## config.mk

```make
export PLATFORM = ihp-sg13g2
export DESIGN_NAME = uart_boot_loader
export DESIGN_NICKNAME = d
export VERILOG_FILES = /design/src/rtl/uart_boot_loader.sv
export SDC_FILE = /design/constraint.sdc
export NUM_CORES = 1
export LEC_CHECK = 0
export BUFFER_PORTS_ARGS = -buffer_cell sg13g2_buf_4
export CAP_MARGIN = 20
export CORE_MARGIN = 20
export CORE_UTILIZATION = 55
export CTS_BUF_LIST = sg13g2_buf_4
export DETAILED_ROUTE_END_ITERATION = 10
export PLACE_DENSITY = 0.77
export SKIP_CTS_REPAIR_TIMING = 1
export SLEW_MARGIN = 20
export SYNTH_ARGS = -nofsm -noshare
export SYNTH_HDL_FRONTEND = slang
export SYNTH_SLANG_ARGS = --single-unit
```

## constraint.sdc

```tcl
create_clock -name clk -period 2.4 [get_ports clk]
set_input_delay 0.24 -clock clk [delete_from_list [all_inputs] [get_ports clk]]
set_output_delay 0.24 -clock clk [all_outputs]
set_load 0.02 [all_outputs]
```

## src/rtl/uart_boot_loader.sv

```systemverilog
// UART boot loader: receives an A5/LEN/data image, writes it to RAM port B, then releases the core.
// Optional trailing checksum byte enabled by defining BOOT_CHECKSUM_EN.
module uart_boot_loader #(
  parameter int          CLK_HZ       = 100_000_000,
  parameter int          BAUD         = 115200,
  parameter int          MAX_WORDS    = 1024,
  parameter logic [31:0] ADDR_BASE    = 32'h0,
  parameter int          BOOT_TIMEOUT = 200_000_000
) (
  input  logic        clk,
  input  logic        reset,
  input  logic        rx_i,
  output logic [3:0]  mem_web,
  output logic [31:0] mem_addr,
  output logic [31:0] mem_din,
  output logic        cpu_hold,
  output logic        done,
  output logic        error
);
  localparam int BIT_CYC = CLK_HZ / BAUD;
  localparam int CW = $clog2(BIT_CYC) + 1;
  localparam logic [CW-1:0] C_FULL = CW'(BIT_CYC - 1);
  localparam logic [CW-1:0] C_HALF = CW'(BIT_CYC / 2 - 1);
  localparam logic [31:0] TMO_LAST = 32'(BOOT_TIMEOUT - 1);
  localparam logic [15:0] MAXW = 16'(MAX_WORDS);

  typedef enum logic [1:0] {RX_IDLE, RX_START, RX_DATA, RX_STOP} rx_t;
  typedef enum logic [2:0] {
    S_SYNC, S_LEN_LO, S_LEN_HI, S_DATA,
`ifdef BOOT_CHECKSUM_EN
    S_CSUM,
`endif
    S_DONE, S_ERR
  } state_t;

`ifdef BOOT_CHECKSUM_EN
  localparam state_t S_AFTER = S_CSUM;
`else
  localparam state_t S_AFTER = S_DONE;
`endif

  rx_t           r_rx_st;
  logic          r_rx_meta, r_rx_sync, r_rx_last;
  logic [CW-1:0] r_bcnt;
  logic [2:0]    r_bit;
  logic [7:0]    r_shift;
  logic          r_byte_vld, r_frame_err, r_start_seen;

  state_t        r_state;
  logic [31:0]   r_tmo;
  logic [15:0]   r_len;
  logic [10:0]   r_idx;
  logic [1:0]    r_wcnt;
  logic [31:0]   r_word;
`ifdef BOOT_CHECKSUM_EN
  logic [7:0]    r_sum;
`endif
  logic [3:0]    r_mem_web;
  logic [31:0]   r_mem_addr, r_mem_din;
  logic          r_cpu_hold, r_done, r_error;

  logic          w_fall;
  logic [15:0]   w_len;
  logic [31:0]   w_word;

  assign w_fall = r_rx_last & ~r_rx_sync;
  assign w_len  = {r_shift, r_len[7:0]};
  assign w_word = {r_shift, r_word[31:8]};

  // Receiver: byte available in r_shift while r_byte_vld pulses
  always_ff @(posedge clk) begin
    if (reset) begin
      r_rx_meta    <= 1'b1;
      r_rx_sync    <= 1'b1;
      r_rx_last    <= 1'b1;
      r_rx_st      <= RX_IDLE;
      r_bcnt       <= '0;
      r_bit        <= 3'd0;
      r_shift      <= 8'h00;
      r_byte_vld   <= 1'b0;
      r_frame_err  <= 1'b0;
      r_start_seen <= 1'b0;
    end else begin
      r_rx_meta   <= rx_i;
      r_rx_sync   <= r_rx_meta;
      r_rx_last   <= r_rx_sync;
      r_byte_vld  <= 1'b0;
      r_frame_err <= 1'b0;
      case (r_rx_st)
        RX_IDLE: if (w_fall) begin
          r_rx_st      <= RX_START;
          r_bcnt       <= '0;
          r_start_seen <= 1'b1;
        end
        RX_START: if (r_bcnt == C_HALF) begin
          r_bcnt  <= '0;
          r_bit   <= 3'd0;
          r_rx_st <= r_rx_sync ? RX_IDLE : RX_DATA;
        end else r_bcnt <= r_bcnt + CW'(1);
        RX_DATA: if (r_bcnt == C_FULL) begin
          r_bcnt  <= '0;
          r_shift <= {r_rx_sync, r_shift[7:1]};
          r_bit   <= r_bit + 3'd1;
          if (r_bit == 3'd7) r_rx_st <= RX_STOP;
        end else r_bcnt <= r_bcnt + CW'(1);
        RX_STOP: if (r_bcnt == C_FULL) begin
          r_bcnt      <= '0;
          r_rx_st     <= RX_IDLE;
          r_byte_vld  <= r_rx_sync;
          r_frame_err <= ~r_rx_sync;
        end else r_bcnt <= r_bcnt + CW'(1);
        default: r_rx_st <= RX_IDLE;
      endcase
    end
  end

  // Loader FSM; done/error/cpu_hold follow the terminal state one cycle later
  always_ff @(posedge clk) begin
    if (reset) begin
      r_state    <= S_SYNC;
      r_tmo      <= 32'd0;
      r_len      <= 16'd0;
      r_idx      <= 11'd0;
      r_wcnt     <= 2'd0;
      r_word     <= 32'd0;
`ifdef BOOT_CHECKSUM_EN
      r_sum      <= 8'h00;
`endif
      r_mem_web  <= 4'h0;
      r_mem_addr <= 32'd0;
      r_mem_din  <= 32'd0;
      r_cpu_hold <= 1'b1;
      r_done     <= 1'b0;
      r_error    <= 1'b0;
    end else begin
      r_mem_web <= 4'h0;
      if (r_frame_err && r_state != S_DONE && r_state != S_ERR) begin
        r_state <= S_ERR;
      end else begin
        case (r_state)
          S_SYNC: begin
            if (r_byte_vld && r_shift == 8'hA5) r_state <= S_LEN_LO;
            else if (!r_start_seen) begin
              if (r_tmo == TMO_LAST) r_state <= S_DONE;
              else r_tmo <= r_tmo + 32'd1;
            end
          end
          S_LEN_LO: if (r_byte_vld) begin
            r_len[7:0] <= r_shift;
            r_state    <= S_LEN_HI;
          end
          S_LEN_HI: if (r_byte_vld) begin
            r_len  <= w_len;
            r_idx  <= 11'd0;
            r_wcnt <= 2'd0;
`ifdef BOOT_CHECKSUM_EN
            r_sum  <= 8'h00;
`endif
            if (w_len == 16'd0) r_state <= S_AFTER;
            else if (w_len > MAXW) r_state <= S_ERR;
            else r_state <= S_DATA;
          end
          S_DATA: if (r_byte_vld) begin
            r_word <= w_word;
            r_wcnt <= r_wcnt + 2'd1;
`ifdef BOOT_CHECKSUM_EN
            r_sum  <= r_sum + r_shift;
`endif
            if (r_wcnt == 2'd3) begin
              r_mem_web  <= 4'hF;
              r_mem_din  <= w_word;
              r_mem_addr <= ADDR_BASE + {19'd0, r_idx, 2'b00};
              r_idx      <= r_idx + 11'd1;
              if ({5'd0, r_idx} + 16'd1 == r_len) r_state <= S_AFTER;
            end
          end
`ifdef BOOT_CHECKSUM_EN
          S_CSUM: if (r_byte_vld) r_state <= (r_shift == r_sum) ? S_DONE : S_ERR;
`endif
          S_DONE: begin
            r_cpu_hold <= 1'b0;
            r_done     <= 1'b1;
          end
          S_ERR: begin
            r_cpu_hold <= 1'b1;
            r_error    <= 1'b1;
          end
          default: r_state <= S_ERR;
        endcase
      end
    end
  end

  assign mem_web  = r_mem_web;
  assign mem_addr = r_mem_addr;
  assign mem_din  = r_mem_din;
  assign cpu_hold = r_cpu_hold;
  assign done     = r_done;
  assign error    = r_error;
endmodule

```

==> impl_metrics.py, run 1 <==
metrics = {
    "layout": {
        "fin_nets": 1202,
        "multi_input_area_sq_um": 6140,
        "syn_to_final_growth_pct": 15.1,
        "filler_cell_count": 1389,
        "final_common_cell": "nand2_1",
        "drive_gt1_share_pct": 9.48,
        "seq_area_sq_um": 8080,
        "final_cell_mix": "nand2_1 (195), dfrbpq_1 (165), tiehi (165)",
        "n_antenna_cell": 0,
    },
    "critical_path": {
        "critPathLaunchType": "flop",
        "critPathMaxFanout": 8,
        "r2r_cells": 8,
        "r2r_setup_slack_ns": 0.58,
        "crit_required_ns": 2.66,
        "endpoint": "r_state[2]",
        "end_kind": "flop",
        "r2r_start": "r_idx[2]",
        "r2r-end": "r_state[2]",
        "startpoint": "r_idx[2]",
        "critPathKind": "flop to flop",
        "cp.arrival_ns": 2.08,
    },
    "logic_synthesis": {
        "synth_cell_types": 38,
        "synthCells": 954,
        "synth.yosys.seq_area_share_pct": 52.7,
        "synth-seq-cells": 165,
        "synth_flop_cell": "dfrbpq_1",
        "synth_area_sq_um": 15300,
        "yosys.area.top_type": "dfrbpq_1",
        "yosysTopAreaCellShare_pct": 52.7,
        "synth_area_leaders": "dfrbpq_1 (53%), nand2_1 (9.2%), a21oi_1 (6.6%)",
        "synth.avg_cell_area_sq_um": 16.1,
        "ys_warn_count": 1,
    },
    "power_and_ir_drop": {
        "p_per_area_nw_per_um2": 300,
        "ir_worst_vdd_mv": 3.46,
        "leakage_uw": 0.661,
    },
    "sta": {
        "setup-violations-final": 0,
        "min_period_over_period_pct": 75.9,
        "slew_headroom_pct": 81.5,
        "holdWs_ns": 0.207,
        "hold_violations": 0,
        "fmax_mhz": 549,
        "fin_crit_ns": 1.82,
        "worst_pin_slew_ns": 0.464,
        "rsz0062_at_grt": "no",
        "fin_tns_setup_ns": 0,
        "fin_skew_ns": 0.0134,
        "slew_viol_final": 0,
        "drv_fanout": 1,
    },
    "floorplan": {
        "core-area_sq_um": 27100,
        "io_pins": 74,
        "die_area_sq_um": 42800,
        "rows": 43,
        "die_x_um": 207,
        "die_h_um": 207,
        "n_tap_cell": 0,
        "start_util_pct": 56.6,
    },
    "cts": {
        "clock_tree.buffer_depth": 3,
        "clk-insertion-delay-late_ns": 0.39,
        "tritoncts": "done",
        "cts_buffers": 49,
        "clock-root-buffer": "buf_4",
        "htree_num_levels": 5,
        "cts_sinks": 165,
        "clk_pin_slew_worst_paths_ns": 0.05,
    },
    "hold_path": {
        "holdCritPathClass": "primary input to flop",
    },
    "detailed_routing": {
        "drc": 0,
        "wl_per_cell_um": 20.5,
        "drtAntennaViolNets": 0,
        "vias": 6470,
        "drt_wl_total_um": 24600,
        "drt_iter0_drc": 317,
        "viasPerCell": 5.38,
        "dr.pass1.iters": 4,
    },
    "global_route": {
        "grt_start_max_net_pins": 17,
        "grt_pass1_wl_um": 39200,
        "antenna_found_initial": 0,
        "grt_pass1_vias": 6432,
        "grt-ovfl-total": 0,
        "grt_usage_pct": 7.67,
    },
    "placed_design": {
        "dpl.hpwl_um": 18600,
        "port_buffers": 52,
        "place.gp.congestion": 0.487,
    },
    "flow_run": {
        "cap_violations": 0,
    },
    "run_status": {
        "outcome": "complete, but fails checks",
        "violations": "fanout limit",
    },
}
## metal layers
layer,track usage (%),vias to the layer above,routed length [um]
Metal5,0,-,0
Metal4,0,0,520
Metal3,12.4,88,10600
Metal2,19.1,2822,13500
Metal1,-,3560,-
## how the worst min path moves through the flow
stage | startpoint | endpoint | slack (ns) | cells after the start
2_1_floorplan | r_rx_meta | r_rx_sync | 0.27 | 1
3_3_place_gp | r_rx_meta | r_rx_sync | 0.27 | 1
3_5_place_dp | r_rx_meta | r_rx_sync | 0.27 | 1
4_1_cts | rx_i | r_rx_meta | 0.01 | 2
5_1_grt | reset | mem_din[26] | 0.18 | 3
6_report | reset | r_state[2] | 0.21 | 3
## cell families (layout without fill, tap and decap cells)
| family | Yosys count | after routing | synth area share (%) |
|---|---|---|---|
| xor gates and xnor gates | 46 | 46 | 4.36 |
| DFF | 165 | 165 | 52.7 |
| AOI/OAI and AO/OA | 160 | 160 | 9.84 |
| muxes | 10 | 10 | 1.18 |
| other | 2 | 186 | 0.0947 |
| and+or+nand+nor | 445 | 445 | 24.7 |
| buffers and inverters | 126 | 190 | 7.10 |
## state kept, by name, indices dropped and copies added, names as in the netlist, 8 cells and up
name / cells
mem_din: 32
r_tmo: 32
r_word: 24
r_len: 16
mem_addr: 11
r_bcnt: 11
r_idx: 11
r_shift: 8
## cell usage after synthesis, types with 10 or more instances
cell type and instances:
o21ai_1 32, nand4_1 19, nor2_1 78, nand3_1 25
mux2_1 10, nor2b_1 18, nand2_1 195, buf_2 19
a21oi_1 112, and2_1 11, xor2_1 22, dfrbpq_1 165
or2_1 13, nor3_1 21, inv_1 24, nand2b_1 25
buf_1 69, xnor2_1 24
## worst max-delay path: stages, from the launching register on
cell and delay (ns):
dfrbpq_1 0.20, buf_1 0.19, nand3_1 0.25, nor4_1 0.16
o21ai_1 0.10, a221oi_1 0.16, nand4_1 0.29, or4_1 0.27
a21oi_2 0.06
## report_power, final
group / switching, uW / internal (uW)
Sequential: 12.6 / 3720
Clock: 674 / 752
Combinational: 98.4 / 29.3
## layout make-up
| class | instances | share of cell area (%) |
|---|---|---|
| inverters | 25 | 0.782 |
| repair buffers | 111 | 6.76 |
| clock buffers | 49 | 4.03 |
| tie cells | 186 | 7.65 |
| multi-input cells | 661 | 34.8 |
| clock inverters | 5 | 0.154 |
| flip-flops and latches | 165 | 45.8 |
## through the flow
stage / utilization (%) / setup slack (ns) / std cells / total power (uW) / area [sq um]
2_1_floorplan: - / 0.962 / 1138 / 3890 / 16700
3_3_place_gp: 62.4 / 0.636 / 1147 / 3900 / 16900
3_5_place_dp: 62.4 / 0.560 / 1147 / 3900 / 16900
4_1_cts: 65.1 / 0.544 / 1201 / 5310 / 17600
5_1_grt: 65.2 / 0.359 / 1202 / 5450 / 17600
6_report: 65.2 / 0.578 / 1202 / 5290 / 17600
Note: power is estimated with default switching activity, not from simulation.
==> run 2: changes to the inputs <==
==> constraint.sdc (replaced) <==
create_clock -name clk -period 1.8 [get_ports clk]
set_input_delay 0.18 -clock clk [delete_from_list [all_inputs] [get_ports clk]]
set_output_delay 0.18 -clock clk [all_outputs]
set_load 0.02 [all_outputs]
==> impl_metrics.py, run 2 (synthesis gave the netlist of run 1 again) <==
metrics = {
    "run_status": {
        "outcome": "complete, but fails checks",
        "violations": "fanout limit",
    },
    "critical_path": {
        "critPathKind": "flop to flop",
        "end_kind": "flop",
        "r2r-end": "r_state[2]",
        "r2r_start": "r_idx[3]",
        "critPathMaxFanout": 8,
        "crit_required_ns": 2.07,
        "cp.arrival_ns": 1.89,
        "critPathLaunchType": "flop",
        "r2r_cells": 9,
        "r2r_setup_slack_ns": 0.18,
    },
    "cts": {
        "cts_buffers": 49,
        "cts_sinks": 165,
        "clk-insertion-delay-late_ns": 0.40,
        "tritoncts": "done",
        "htree_num_levels": 5,
        "clk_pin_slew_worst_paths_ns": 0.04,
        "clock_tree.buffer_depth": 3,
        "clock-root-buffer": "buf_4",
    },
    "sta": {
        "fin_tns_setup_ns": 0,
        "worst_pin_slew_ns": 0.413,
        "rsz0062_at_grt": "no",
        "hold_violations": 0,
        "slew_headroom_pct": 83.5,
        "slew_viol_final": 0,
        "min_period_over_period_pct": 90.1,
        "fin_crit_ns": 1.62,
        "fin_skew_ns": 0.0140,
        "drv_fanout": 1,
        "fmax_mhz": 617,
        "setup-violations-final": 0,
    },
    "placed_design": {
        "place.gp.congestion": 0.490,
        "port_buffers": 52,
        "dpl.hpwl_um": 19200,
        "dpl.cell_count": 1168,
    },
    "floorplan": {
        "die_x_um": 207,
        "start_util_pct": 56.6,
        "core-area_sq_um": 27100,
        "io_pins": 74,
        "die_h_um": 207,
        "rows": 43,
        "die_area_sq_um": 42800,
        "n_tap_cell": 0,
    },
    "layout": {
        "fin_cells": 1225,
        "n_antenna_cell": 0,
        "seq_area_sq_um": 8080,
        "drive_gt1_share_pct": 9.71,
        "syn_to_final_growth_pct": 16.4,
        "filler_cell_count": 1399,
        "final_cell_mix": "nand2_1 (195), dfrbpq_1 (165), tiehi (165)",
        "fin_nets": 1225,
        "final_common_cell": "nand2_1",
        "multi_input_area_sq_um": 6140,
    },
    "power_and_ir_drop": {
        "leakage_uw": 0.643,
        "ir_worst_vdd_mv": 4.62,
        "p_per_area_nw_per_um2": 394,
    },
    "flow_run": {
        "cap_violations": 0,
    },
    "detailed_routing": {
        "drtAntennaViolNets": 0,
        "drt_wl_total_um": 25000,
        "wl_per_cell_um": 20.4,
        "dr.pass1.iters": 4,
        "drc": 0,
        "vias": 6648,
        "drt_iter0_drc": 292,
        "viasPerCell": 5.43,
    },
    "global_route": {
        "antenna_found_initial": 0,
        "grt_usage_pct": 7.87,
        "grt-ovfl-total": 0,
        "grt_pass1_vias": 6761,
        "grt_start_max_net_pins": 17,
        "grt_pass1_wl_um": 40200,
    },
    "hold_path": {
        "holdCritPathClass": "flop to flop",
        "hp-start": "r_rx_meta",
        "hold_end": "r_rx_sync",
        "hold_depth": 1,
    },
}
==> run 2: cell types whose count changed in the layout (fill, tap and decap cells not counted) <==
cell           change
buf_1             +17
buf_2              +3
buf_4              +1
buf_8              +1
dlygate4sd3_1      +1
==> run 2: where the power goes <==
part	switching (uW)	total (uW)	internal, uW
Combinational	135	176	41.8
Sequential	17.0	4980	4970
Clock	868	1870	1000
Total	1020	7030	6010
==> run 2: area by class of cell <==
cell class                 instances  share of cell area, %
timing repair buffer             134                   7.83
multi-input combinational        661                   34.4
tie                              186                   7.56
sequential                       165                   45.3
clock inverter                     5                  0.153
clock buffer                      49                   3.99
inverter                          25                  0.773
==> run 2: worst max-delay path: stages (launching register included) <==
cell and delay [ns]:
dfrbpq_1 0.26, nand4_1 0.15, buf_1 0.16, nor3_2 0.21, nand4_1 0.16, o21ai_1 0.06, nand4_1 0.11, buf_4 0.11
or4_1 0.21, a21oi_2 0.06
==> run 2: stage by stage <==
stage | power [uW] | cell area (sq um) | utilization [%] | hold slack, ns | worst slack [ns]
6_report | 7030 | 17800 | 65.9 | 0.285 | 0.178
5_1_grt | 7240 | 17800 | 65.9 | 0.275 | 0.0196
4_1_cts | 7050 | 17800 | 65.7 | -0.0689 | 0.119
3_5_place_dp | 5210 | 17100 | 63.0 | 0.278 | 0.138
3_3_place_gp | 5200 | 17100 | 63.0 | 0.269 | 0.197
2_1_floorplan | 5180 | 16700 | - | 0.266 | 0.362
==> run 2: per-layer routing <==
metal / vias to the layer above / wire, um / share of wire [%] / global-route usage [%]
Metal1: 3630 / - / - / -
Metal4: 2 / 631 / 2.5 / 0.0630
Metal5: - / 48 / 0.19 / 0
Metal2: 2910 / 13700 / 55 / 20.0
Metal3: 106 / 10600 / 42 / 12.3
==> run 2: worst max-delay path by stage <==
stage | start | endpoint | slack, ns | cells after the start
CTS | r_idx[3] | r_state[2] | 0.12 | 8
global route | r_state[2] | r_word[17] | 0.02 | 7
finish | r_idx[3] | r_state[2] | 0.18 | 9
detailed placement | r_idx[3] | r_state[2] | 0.14 | 8
floorplan | r_tmo[6] | r_tmo[19] | 0.36 | 9
global placement | r_idx[3] | r_state[2] | 0.20 | 8
==> run 3: changes to the inputs <==
--- a/config.mk
+++ b/config.mk
@@ -5,14 +5,13 @@
 export SDC_FILE = /design/constraint.sdc
 export NUM_CORES = 1
 export LEC_CHECK = 0
-export BUFFER_PORTS_ARGS = -buffer_cell sg13g2_buf_4
+export BUFFER_PORTS_ARGS = -buffer_cell sg13g2_buf_2
 export CAP_MARGIN = 20
 export CORE_MARGIN = 20
 export CORE_UTILIZATION = 55
 export CTS_BUF_LIST = sg13g2_buf_4
 export DETAILED_ROUTE_END_ITERATION = 10
 export PLACE_DENSITY = 0.77
-export SKIP_CTS_REPAIR_TIMING = 1
 export SLEW_MARGIN = 20
 export SYNTH_ARGS = -nofsm -noshare
 export SYNTH_HDL_FRONTEND = slang
==> impl_metrics.py, run 3 (synthesis gave the netlist of run 1 again) <==
metrics = {
    "sta": {
        "setup-violations-final": 0,
        "slew_headroom_pct": 84.4,
        "fmax_mhz": 603,
        "fin_crit_ns": 1.66,
        "min_period_over_period_pct": 92.1,
        "slew_viol_final": 0,
        "rsz0062_at_grt": "no",
        "fin_tns_setup_ns": 0,
        "hold_violations": 0,
        "holdWs_ns": 0.288,
        "drv_fanout": 1,
        "fin_skew_ns": 0.0143,
        "worst_pin_slew_ns": 0.391,
    },
    "flow_run": {
        "cap_violations": 0,
    },
    "placed_design": {
        "dpl.hpwl_um": 18900,
        "place.gp.congestion": 0.486,
        "port_buffers": 52,
    },
    "detailed_routing": {
        "wl_per_cell_um": 20.6,
        "dr.pass1.iters": 5,
        "viasPerCell": 5.37,
        "drtAntennaViolNets": 0,
        "vias": 6552,
        "drt_wl_total_um": 25100,
        "drc": 0,
        "drt_iter0_drc": 324,
    },
    "floorplan": {
        "io_pins": 74,
        "die_h_um": 207,
        "n_tap_cell": 0,
        "rows": 43,
        "die_area_sq_um": 42800,
        "start_util_pct": 56.6,
        "die_x_um": 207,
        "core-area_sq_um": 27100,
    },
    "layout": {
        "fin_nets": 1220,
        "syn_to_final_growth_pct": 14.4,
        "drive_gt1_share_pct": 10.1,
        "n_antenna_cell": 0,
        "final_common_cell": "nand2_1",
        "final_cell_mix": "nand2_1 (195), dfrbpq_1 (165), tiehi (165)",
    },
    "global_route": {
        "grt_pass1_vias": 6593,
        "grt_usage_pct": 8.00,
        "antenna_found_initial": 0,
        "grt_start_max_net_pins": 17,
        "grt-ovfl-total": 0,
        "grt_pass1_wl_um": 40700,
    },
    "critical_path": {
        "critPathLaunchType": "flop",
        "critPathKind": "flop to flop",
        "cp.arrival_ns": 1.93,
        "crit_required_ns": 2.07,
        "end_kind": "flop",
        "critPathMaxFanout": 8,
    },
    "cts": {
        "clk_pin_slew_worst_paths_ns": 0.04,
        "clk-insertion-delay-late_ns": 0.39,
        "cts_buffers": 49,
        "cts_sinks": 165,
        "tritoncts": "done",
        "clock-root-buffer": "buf_4",
        "cts-resized-gates": 0,
        "clock_tree.buffer_depth": 3,
        "htree_num_levels": 5,
    },
    "run_status": {
        "violations": "fanout limit",
        "outcome": "complete, but fails checks",
    },
    "power_and_ir_drop": {
        "p_clk_share_pct": 27.1,
        "pwr-share-comb_pct": 2.5,
        "p_per_area_nw_per_um2": 404,
        "p_sw_uw": 1060,
        "p_int_uw": 6010,
        "share_seq_of_total_power_pct": 70.4,
        "swShare_pct": 15.0,
        "ir_worst_vdd_mv": 5.33,
        "leakage_uw": 0.664,
    },
    "hold_path": {
        "holdCritPathClass": "flop to flop",
    },
}
==> run 3: cell types whose count changed in the layout (fill, tap and decap cells not counted) <==
cell,previous run,this run
buf_8,1,0
buf_2,3,59
buf_1,75,66
buf_4,102,51
==> run 3: timing repair <==
item | 4_1_cts | 5_1_grt
setup buffers | 0 | 0
hold endpoints to repair | 2 | 0
hold buffers | 2 | 0
==> run 3: path summary, 6_finish.rpt <==
path	startpoint	to	slack (ns)	cells past startpoint
setup / recovery	r_idx[3]	r_state[2]	0.14	8
hold / removal	r_rx_meta	r_rx_sync	0.29	1
setup reg to reg	r_idx[3]	r_state[2]	0.14	8
hold reg to reg	r_rx_meta	r_rx_sync	0.29	1
==> run 3: power groups by stage <==
| stage | sequential [uW] | clock [uW] | combinational, uW |
|---|---|---|---|
| final | 4980 | 1920 | 175 |
| after global placement | 5040 | 0 | 160 |
| after detailed placement | 5040 | 0 | 161 |
| after floorplan | 5030 | 0 | 151 |
| after CTS | 4980 | 1940 | 165 |
| after global routing | 4980 | 2110 | 198 |
==> run 3: per-stage QoR <==
stage                     cell area, sq um  cells  setup WS (ns)  util [%]  total power, uW
after floorplan                      16700   1138          0.362         -             5180
after global placement               16800   1164          0.182      61.9             5200
after detailed placement             16800   1164          0.136      61.9             5200
after CTS                            17500   1220          0.126      64.7             7090
after global routing                 17500   1220        0.00537      64.7             7280
final                                17500   1220          0.142      64.7             7070
==> run 3: worst max-delay path: stages (launching register included) <==
cell,delay [ns]
dfrbpq_1,0.27
nand4_1,0.14
buf_1,0.17
nor3_2,0.22
nand4_1,0.16
o21ai_1,0.06
nand4_1,0.21
or4_1,0.26
a21oi_2,0.06
==> run 3: metal layers <==
| layer | global-route usage, % | up-vias | routed length (um) |
|---|---|---|---|
| Metal2 | 20.7 | 2852 | 13900 |
| Metal5 | 0 | - | 0 |
| Metal1 | - | 3599 | - |
| Metal3 | 12.2 | 101 | 10600 |
| Metal4 | 0.0525 | 0 | 616 |
==> run 3: layout make-up <==
cell class              count  area (sq um)
flip-flops and latches    165          8080
repair buffers            129          1080
clock buffers              49           711
multi-input cells         661          6140
tie cells                 186          1350
clock inverters             5          27.2
fillers                  1385          9550
inverters                  25           138
